===== src/rtl/par2ser.sv =====
// par2ser: serializes parallel words into a valid-qualified bit stream and counts completed words
module par2ser #(
    parameter int       WIDTH     = 8,
    parameter bit       LSB_FIRST = 1'b1,
    parameter int       CNT_W     = 8
) (
    input  logic             clk,
    input  logic             rst_n,
    input  logic             in_vld,
    input  logic [WIDTH-1:0] in_data,
    output logic             in_rdy,
    output logic             din_vld,
    output logic             din,
    output logic             last,
    output logic [CNT_W-1:0] word_cnt
);
    localparam int IDX_W = $clog2(WIDTH);
    localparam logic [IDX_W-1:0] IDX_LAST = IDX_W'(WIDTH - 1);

    typedef enum logic {IDLE, SHIFT} state_t;

    state_t           state_q, state_d;
    logic [IDX_W-1:0] idx_q, idx_d;
    logic [WIDTH-1:0] shreg_q, shreg_d;
    logic [CNT_W-1:0] word_cnt_q, word_cnt_d;
    logic             at_last, accept;

    // state registers; reset discards any partial word and its count immediately
    always_ff @(posedge clk or negedge rst_n) begin
        if (!rst_n) begin
            state_q    <= IDLE;
            idx_q      <= '0;
            shreg_q    <= '0;
            word_cnt_q <= '0;
        end else begin
            state_q    <= state_d;
            idx_q      <= idx_d;
            shreg_q    <= shreg_d;
            word_cnt_q <= word_cnt_d;
        end
    end

    // next state and outputs; the last-bit cycle doubles as a reload slot for gapless back-to-back words
    always_comb begin
        state_d    = state_q;
        idx_d      = idx_q;
        shreg_d    = shreg_q;
        word_cnt_d = word_cnt_q;
        at_last    = (state_q == SHIFT) && (idx_q == IDX_LAST);
        in_rdy     = (state_q == IDLE) || at_last;
        accept     = in_vld && in_rdy;
        din_vld    = (state_q == SHIFT);
        last       = at_last;
        din        = (state_q == SHIFT) && (LSB_FIRST ? shreg_q[0] : shreg_q[WIDTH-1]);
        word_cnt   = word_cnt_q;
        if (at_last)
            word_cnt_d = word_cnt_q + CNT_W'(1);
        if (accept) begin
            state_d = SHIFT;
            idx_d   = '0;
            shreg_d = in_data;
        end else if (at_last) begin
            state_d = IDLE;
            idx_d   = '0;
        end else if (state_q == SHIFT) begin
            idx_d   = idx_q + IDX_W'(1);
            shreg_d = LSB_FIRST ? (shreg_q >> 1) : (shreg_q << 1);
        end
    end
endmodule

===== config.mk =====
export PLATFORM = asap7
export DESIGN_NAME = par2ser
export DESIGN_NICKNAME = d
export VERILOG_FILES = /design/src/rtl/par2ser.sv
export SDC_FILE = /design/constraint.sdc
export NUM_CORES = 1
export LEC_CHECK = 0
export BUFFER_PORTS_ARGS = -buffer_cell BUFx3_ASAP7_75t_R
export CAP_MARGIN = 5
export CORE_ASPECT_RATIO = 1.2
export CORE_MARGIN = 1.2
export CORE_UTILIZATION = 54
export CORNER = TC
export DETAILED_ROUTE_END_ITERATION = 16
export PLACE_DENSITY = 0.78
export SKIP_CTS_REPAIR_TIMING = 1
export SYNTH_ARGS = -nofsm -noshare
export SYNTH_HDL_FRONTEND = slang
export SYNTH_SLANG_ARGS = --single-unit

===== constraint.sdc =====
# times in ps, capacitances in fF
create_clock -name clk -period 300 [get_ports clk]
set_input_delay 30 -clock clk [delete_from_list [all_inputs] [get_ports clk]]
set_output_delay 30 -clock clk [all_outputs]
set_load 2 [all_outputs]

==> results.cfg, run 1 <==
[worst_setup_path]
crit_slowest_cell = DFFASRHQNx1
rrSetupSlack_ps = 33
startpoint = idx_q[2]
cp_top_family = simple AND/OR/NAND/NOR gates
rr_endpoint = word_cnt[7]
crit_type = reg -> reg
worstRegToRegCells = 4
crit_path_start_kind = flip-flop
max_stage_delay_ps = 74
crit_fanout = 4
path_cells = OR5x1 -> OR5x1 -> OR3x1 -> XNOR2x1
endpoint_kind = flip-flop
r2r_start = idx_q[2]
cp_data_arrival_time_ps = 300
cp_common_cell = OR5x1
crit_buf_inv = 0
critPathRequiredTime_ps = 333

[timing]
tns_ps = 0
hold_violations = 0
fmaxAchievable_ghz = 3.75
drv_slew = 0
rsz0062_at_grt = no
period_share = 0.889
worstMarginPinSlew_ps = 85.4
period_minus_slack_ps = 267
clock_skew_ps = 4.02
setup_viol = 0
setup_slack_ps = 33.3
slew_headroom = 0.733
whs_ps = 6.70

[global_routing]
gr-total-overflow = 0
grt_start_max_net_pins = 21
grt_pass1_wl_um = 402
grt.total_usage = 0.0532
grt_pass1_vias = 961

[synth]
ys_seq_area_frac = 0.532
synth_top_area_frac = 0.532
avgSynthCellArea_um2 = 0.158
yosysMostFrequentCell = DFFASRHQNx1
synth.distinct_cells = 20
synth_area_leader_cell = DFFASRHQNx1
ys.flop_type = DFFASRHQNx1
yosys_warnings = 1
synthTopCellsByCount = DFFASRHQNx1 (20), INVx1 (12), NAND2x1 (11)
synth_area_leaders = DFFASRHQNx1 (53%), AOI21x1 (7.4%), NAND2x1 (6.7%)
syn_area_um2 = 14.3
synth-seq-cells = 20
async_flop_share = 1.00
synthCells = 90

[routing]
drtIter0Drc = 33
drt_wl_total_um = 234
drtPass1Iterations = 3
drc = 0
avgRoutedWirePerCell_um = 1.32
vias = 924
ant_nets = 0
viasPerCell = 5.22

[clocking]
cts_buffer_depth = 2
clkSlewWorstSetupHoldPaths_ps = 34
h-tree-depth = 1
cts.sinks = 20
clock-root-buffer = BUFx2
insertion_delay_ps = 47
cts_buffers = 3
tritoncts = done

[final_layout]
syn_to_final_growth_pct = 30.5
drive_gt1_frac = 0.358
diodes = 0
stdcell_area_um2 = 18.6
nets = 149
final_util = 0.742
fillers = 139
regArea_um2 = 7.58
multi_input_area_um2 = 5.69

[placed_design]
place_congestion = 0.482
placedInstanceArea_um2 = 18.2
port_buffers = 22
dp_slack_ps = 31.9
place_hpwl_um = 183

[worst_hold_path]
min-delay-start = in_data[7]
hold_depth = 2
hold_class = in -> reg
hold_path_end = shreg_q[7]

[die]
die_x_um = 7.09
die_h_um = 8.03
io_pins = 23
rows = 20
dieArea_um2 = 56.9
initial_utilization = 0.569
core_um2 = 25.1

[run_status]
status = complete, no violations

[power_and_ir_drop]
p_leak_uw = 0.0129
ir_drop_uv = 7110
power_density_mw_per_mm2 = 16900

[job]
maxCapViolCount = 0
flip-flops by register name, summed over array words and instances (netlist names):
name and count:
din_vld 1, shreg_q 8, word_cnt 8, idx_q 3
how the worst max path moves through the flow:
stage                   to  depth (start not counted)
2_1_floorplan  word_cnt[7]                          5
3_3_place_gp   word_cnt[7]                          4
3_5_place_dp   word_cnt[7]                          4
4_1_cts        word_cnt[7]                          4
5_1_grt        word_cnt[7]                          4
6_report       word_cnt[7]                          4
worst register-to-register path: stages (launching register included):
cell and delay, ps:
DFFASRHQNx1 74, OR5x1 64, OR5x1 61, OR3x1 39, XNOR2x1 14
power breakdown:
part	switching [µW]	internal, µW	total (µW)
sequential	21.4	110	131
combinational	74.6	73.0	148
clock	24.3	11.8	36.0
final cells by class:
type,count,area share
clock buffers,3,0.0118
clock inverters,1,0.00392
repair buffers,28,0.130
multi-input cells,52,0.306
inverters,13,0.0313
tie cells,20,0.0470
flip-flops and latches,20,0.408
well taps,40,0.0627
through the flow:
stage               total power [µW]  cells
finish                           315    177
global placement                 278    171
floorplan                        238    109
detailed placement               280    171
global route                     328    177
CTS                              316    175
cell usage in the layout (no fill, tap or decap):
cell type / netlist / final
OA211x2: 8 / 8
AO21x1: 2 / 2
AND3x1: 1 / 1
OR2x2: 1 / 1
XNOR2x2: 5 / 5
INVx2: 1 / 1
OAI21x1: 4 / 4
INVx1: 12 / 12
NAND2x1: 11 / 11
AND2x2: 2 / 2
NOR2x1: 3 / 3
BUFx2: 3 / 5
XNOR2x1: 1 / 1
DFFASRHQNx1: 20 / 20
AOI21x1: 9 / 9
BUFx3: 0 / 26
TIEHIx1: 1 / 20
OR3x1: 2 / 2
INVx3: 0 / 1
OR5x1: 2 / 2
OR4x1: 1 / 1
cells by family after synthesis:
family,after synthesis,share of synthesized area
buffers and inverters,17,0.0665
AND/OR/NAND/NOR,23,0.146
AO/OA/AOI/OAI,23,0.184
XOR/XNOR,6,0.0685
other,1,0.00307
flip-flops,20,0.532
metal layers:
metal	GRT usage	up-vias	wire length [µm]
M1	-	366	-
M2	0.115	502	81
M6	0	0	0
M3	0.106	38	122
M5	0.0225	2	13
M4	0.0176	16	17
M7	0	-	0
Power figures use the tool's default switching activity.
==> inputs of run 2 (changes only) <==
--- a/config.mk
+++ b/config.mk
@@ -13,6 +13,7 @@
 export CORNER = TC
 export DETAILED_ROUTE_END_ITERATION = 16
 export PLACE_DENSITY = 0.78
+export SETUP_SLACK_MARGIN = 40.0
 export SKIP_CTS_REPAIR_TIMING = 1
 export SYNTH_ARGS = -nofsm -noshare
 export SYNTH_HDL_FRONTEND = slang
==> run 2 against run 1 <==
Fmax up 5.6%. Clock skew up 0.34 ps. Critical path type unchanged. Hold slack better by 0.87 ps.
==> results.cfg, run 2 (synthesis gave the netlist of run 1 again) <==
[placed_design]
dp_slack_ps = 40.6
port_buffers = 22
place_congestion = 0.504
place_hpwl_um = 182

[global_routing]
gr-total-overflow = 0
grt.total_usage = 0.0544
grt_pass1_wl_um = 407
grt_start_max_net_pins = 21
grt_pass1_vias = 927

[worst_setup_path]
critPathRequiredTime_ps = 329
rrSetupSlack_ps = 47
r2r_start = idx_q[1]
crit_type = reg -> reg
crit_fanout = 4
worstRegToRegCells = 4
rr_endpoint = word_cnt[7]
cp_data_arrival_time_ps = 281
endpoint_kind = flip-flop
crit_path_start_kind = flip-flop

[clocking]
cts_buffers = 3
clkSlewWorstSetupHoldPaths_ps = 34
insertion_delay_ps = 46
h-tree-depth = 1
cts.sinks = 20
cts_buffer_depth = 2
tritoncts = done
clock-root-buffer = BUFx2

[power_and_ir_drop]
ir_drop_uv = 7560
power_density_mw_per_mm2 = 17500
p_seq_frac = 0.393
intPower_uw = 213
netSwitchingFraction = 0.361
pwr-share-clk = 0.134
p_leak_uw = 0.0137
p_switching_uw = 121
power_frac_comb = 0.473

[die]
rows = 20
io_pins = 23
die_x_um = 7.09
core_um2 = 25.1
dieArea_um2 = 56.9
die_h_um = 8.03
initial_utilization = 0.569

[final_layout]
nets = 153
fillers = 141
syn_to_final_growth_pct = 33.6
diodes = 0
drive_gt1_frac = 0.376
layout_commonest_cell = BUFx3
mostFrequentLayoutCells = BUFx3 (30), DFFASRHQNx1 (20), TIEHIx1 (20)

[routing]
drtPass1Iterations = 2
drtIter0Drc = 13
avgRoutedWirePerCell_um = 1.30
drc = 0
drt_wl_total_um = 235
viasPerCell = 5.36
vias = 971
ant_nets = 0

[timing]
setup_slack_ps = 47.4
clock_skew_ps = 4.36
drv_slew = 0
slew_headroom = 0.737
setup_viol = 0
worstMarginPinSlew_ps = 84.3
period_minus_slack_ps = 253
hold_violations = 0
fmaxAchievable_ghz = 3.96
rsz0062_at_grt = no
tns_ps = 0
period_share = 0.842

[job]
maxCapViolCount = 0

[run_status]
status = complete, no violations

[worst_hold_path]
hold_depth = 2
hold_path_end = shreg_q[7]
hold_class = in -> reg
min-delay-start = in_data[7]
## run 2: changes by cell type in the layout (fill, tap and decap cells not counted), sizes merged
cell | previous run | this run
BUF | 31 | 36
INV | 14 | 13
## run 2: power by group through the flow
| stage | Combinational, µW | Clock (µW) | Sequential (µW) |
|---|---|---|---|
| finish | 158 | 44.8 | 131 |
| global route | 167 | 47.7 | 134 |
| detailed placement | 146 | 0 | 134 |
| global placement | 144 | 0 | 133 |
| CTS | 147 | 45.5 | 132 |
| floorplan | 107 | 0 | 133 |
## run 2: worst max-delay path by stage
stage	start	end	cells past startpoint
2_1_floorplan	idx_q[0]	word_cnt[7]	5
3_3_place_gp	idx_q[2]	word_cnt[7]	4
3_5_place_dp	idx_q[2]	word_cnt[7]	4
4_1_cts	idx_q[2]	word_cnt[7]	4
5_1_grt	idx_q[1]	word_cnt[7]	4
6_report	idx_q[1]	word_cnt[7]	4
## run 2: worst max-delay path: stages, from the launching register on
cell and delay (ps):
DFFASRHQNx1 67, OR5x1 62, OR5x1 54, OR3x1 39
XNOR2x1 14
## run 2: metal layers
metal | wire (µm) | GRT usage | up-vias | part of all wire
M1 | - | - | 373 | -
M2 | 84 | 0.121 | 527 | 0.36
M3 | 120 | 0.104 | 53 | 0.51
M4 | 17 | 0.0161 | 18 | 0.072
M5 | 12 | 0.0261 | 0 | 0.051
M6 | 0 | 0 | 0 | 0
M7 | 0 | 0 | - | 0
## run 2: per-stage QoR
| stage | total power (µW) | std cells | instance area (µm²) | hold slack, ps | utilization |
|---|---|---|---|---|---|
| 6_report | 334 | 181 | 19.1 | 7.56 | 0.760 |
| 5_1_grt | 348 | 181 | 19.1 | 4.35 | 0.760 |
| 4_1_cts | 324 | 175 | 18.6 | -20.4 | 0.740 |
| 3_5_place_dp | 280 | 171 | 18.2 | 36.3 | 0.724 |
| 3_3_place_gp | 277 | 171 | 18.2 | 36.3 | 0.724 |
| 2_1_floorplan | 239 | 109 | 15.1 | 8.84 | - |
## run 2: area by class of cell
cell class,count,area (µm²),area share
Tap cell,40,1.17,0.0612
Clock buffer,4,0.394,0.0207
Sequential cell,20,7.58,0.398
Tie cell,20,0.875,0.0459
Inverter,13,0.583,0.0306
Multi-Input combinational cell,52,5.69,0.298
Timing Repair Buffer,32,2.77,0.145
==> inputs of run 3 (changes only) <==
--- a/config.mk
+++ b/config.mk
@@ -9,10 +9,10 @@
 export CAP_MARGIN = 5
 export CORE_ASPECT_RATIO = 1.2
 export CORE_MARGIN = 1.2
-export CORE_UTILIZATION = 54
+export CORE_UTILIZATION = 49
 export CORNER = TC
 export DETAILED_ROUTE_END_ITERATION = 16
-export PLACE_DENSITY = 0.78
+export PLACE_DENSITY = 0.74
 export SETUP_SLACK_MARGIN = 40.0
 export SKIP_CTS_REPAIR_TIMING = 1
 export SYNTH_ARGS = -nofsm -noshare
==> constraint.sdc (replaced) <==
# times in ps, capacitances in fF
create_clock -name clk -period 200 [get_ports clk]
set_input_delay 20 -clock clk [delete_from_list [all_inputs] [get_ports clk]]
set_output_delay 20 -clock clk [all_outputs]
set_load 2 [all_outputs]
==> run 3 against run 2 <==
The run now ends with setup timing unresolved. Critical path type is now reg -> out. Critical endpoint is now in_rdy. Die area increased by 6.9%. Critical path depth increased by 2. Cell area increased by 18%. Largest cell class unchanged. Hold slack got worse by 0.25 ps.
==> results.cfg, run 3 (synthesis gave the netlist of run 1 again) <==
[clocking]
insertion_delay_ps = 46
cts_buffer_depth = 2
clkSlewWorstSetupHoldPaths_ps = 33
cts_buffers = 3
tritoncts = done
h-tree-depth = 1
cts.sinks = 20
clock-root-buffer = BUFx2

[global_routing]
grt_start_max_net_pins = 21
grt.total_usage = 0.0579
gr-total-overflow = 0
grt_pass1_wl_um = 440
grt_pass1_vias = 1038

[run_status]
violations = setup timing
status = complete, but fails checks

[routing]
ant_nets = 0
drtPass1Iterations = 2
avgRoutedWirePerCell_um = 1.43
wl_m3_um = 160
highest_layer = M5
drtIter0Drc = 41
viasPerCell = 5.26
vias = 1099
wl_m4_um = 29
m2_length_um = 98
drt_wl_total_um = 299
drc = 0

[timing]
period_share = 1.20
tns_ps = -449
setup_slack_ps = -39.9
slew_headroom = 0.730
worstMarginPinSlew_ps = 86.3
setup_viol = 17
period_minus_slack_ps = 240
clock_skew_ps = 4.16
drv_slew = 0
rsz0062_at_grt = yes
hold_violations = 0
fmaxAchievable_ghz = 4.17

[worst_setup_path]
critPathRequiredTime_ps = 180
crit_type = reg -> out
crit_path_start_kind = flip-flop
crit_fanout = 4
cp_data_arrival_time_ps = 220
endpoint_kind = output port

[worst_hold_path]
hold_class = in -> reg

[placed_design]
dp.cells = 181
place_hpwl_um = 212
place_congestion = 0.467
port_buffers = 22

[final_layout]
mostFrequentLayoutCells = BUFx3 (46), DFFASRHQNx1 (20), TIEHIx1 (20)
layout_commonest_cell = BUFx3
fillers = 137
syn_to_final_growth_pct = 57.6
diodes = 0
final_util = 0.815
multi_input_area_um2 = 5.92
drive_gt1_frac = 0.521
nets = 180
regArea_um2 = 7.58
layout.cells.non_filler = 209

[die]
die_x_um = 7.32
core_um2 = 27.6
io_pins = 23
dieArea_um2 = 60.9
die_h_um = 8.31
rows = 21
initial_utilization = 0.517

[job]
maxCapViolCount = 0

[power_and_ir_drop]
ir_drop_uv = 13700
power_density_mw_per_mm2 = 26800
power.total_uw = 602
p_leak_uw = 0.0206
-- run 3: cell types whose count changed in the layout (fill, tap and decap cells not counted), sizes merged --
cell / before / now
BUF: 36 / 62
-- run 3: final timing paths --
kind	depth (start not counted)	start	endpoint	slack (ps)
min	4	in_data[3]	shreg_q[3]	7
max reg2reg	5	idx_q[1]	word_cnt[6]	-37
min reg2reg	1	shreg_q[3]	shreg_q[2]	56
min in group asynchronous	3	rst_n	word_cnt[6]	9
max in group asynchronous	3	rst_n	shreg_q[3]	166
max	6	idx_q[1]	in_rdy	-40
-- run 3: metal layers --
metal	GRT usage	vias up
M2	0.107	598
M5	0.0252	0
M7	0	-
M6	0	0
M4	0.0206	11
M3	0.128	64
M1	-	426
-- run 3: area by class of cell --
| cell class | count | area share |
|---|---|---|
| Clock buffer | 3 | 0.00973 |
| Inverter | 13 | 0.0318 |
| Multi-Input combinational cell | 52 | 0.263 |
| Tap cell | 42 | 0.0545 |
| Tie cell | 20 | 0.0389 |
| Sequential cell | 20 | 0.337 |
| Timing Repair Buffer | 59 | 0.264 |
-- run 3: power by group --
| group | switching [µW] | internal (µW) |
|---|---|---|
| combinational | 151 | 206 |
| clock | 34.0 | 15.7 |
| sequential | 30.1 | 165 |
| total | 215 | 387 |
-- run 3: stage by stage --
step	setup WS [ps]	hold slack [ps]	cell area, µm²
after floorplan	-65.8	-1.16	15.1
after global placement	-29.4	26.1	18.9
after detailed placement	-33.9	26.0	18.9
after CTS	-58.1	-29.3	19.2
after global routing	-47.6	5.71	22.5
final	-39.9	7.32	22.5
-- run 3: critical path, cell delays in order, from the launching register on --
cell	delay (ps)
DFFASRHQNx1	65
BUFx3	26
NOR2x2	14
AOI21x1	18
INVx2	14
BUFx6f	19
BUFx6f	16
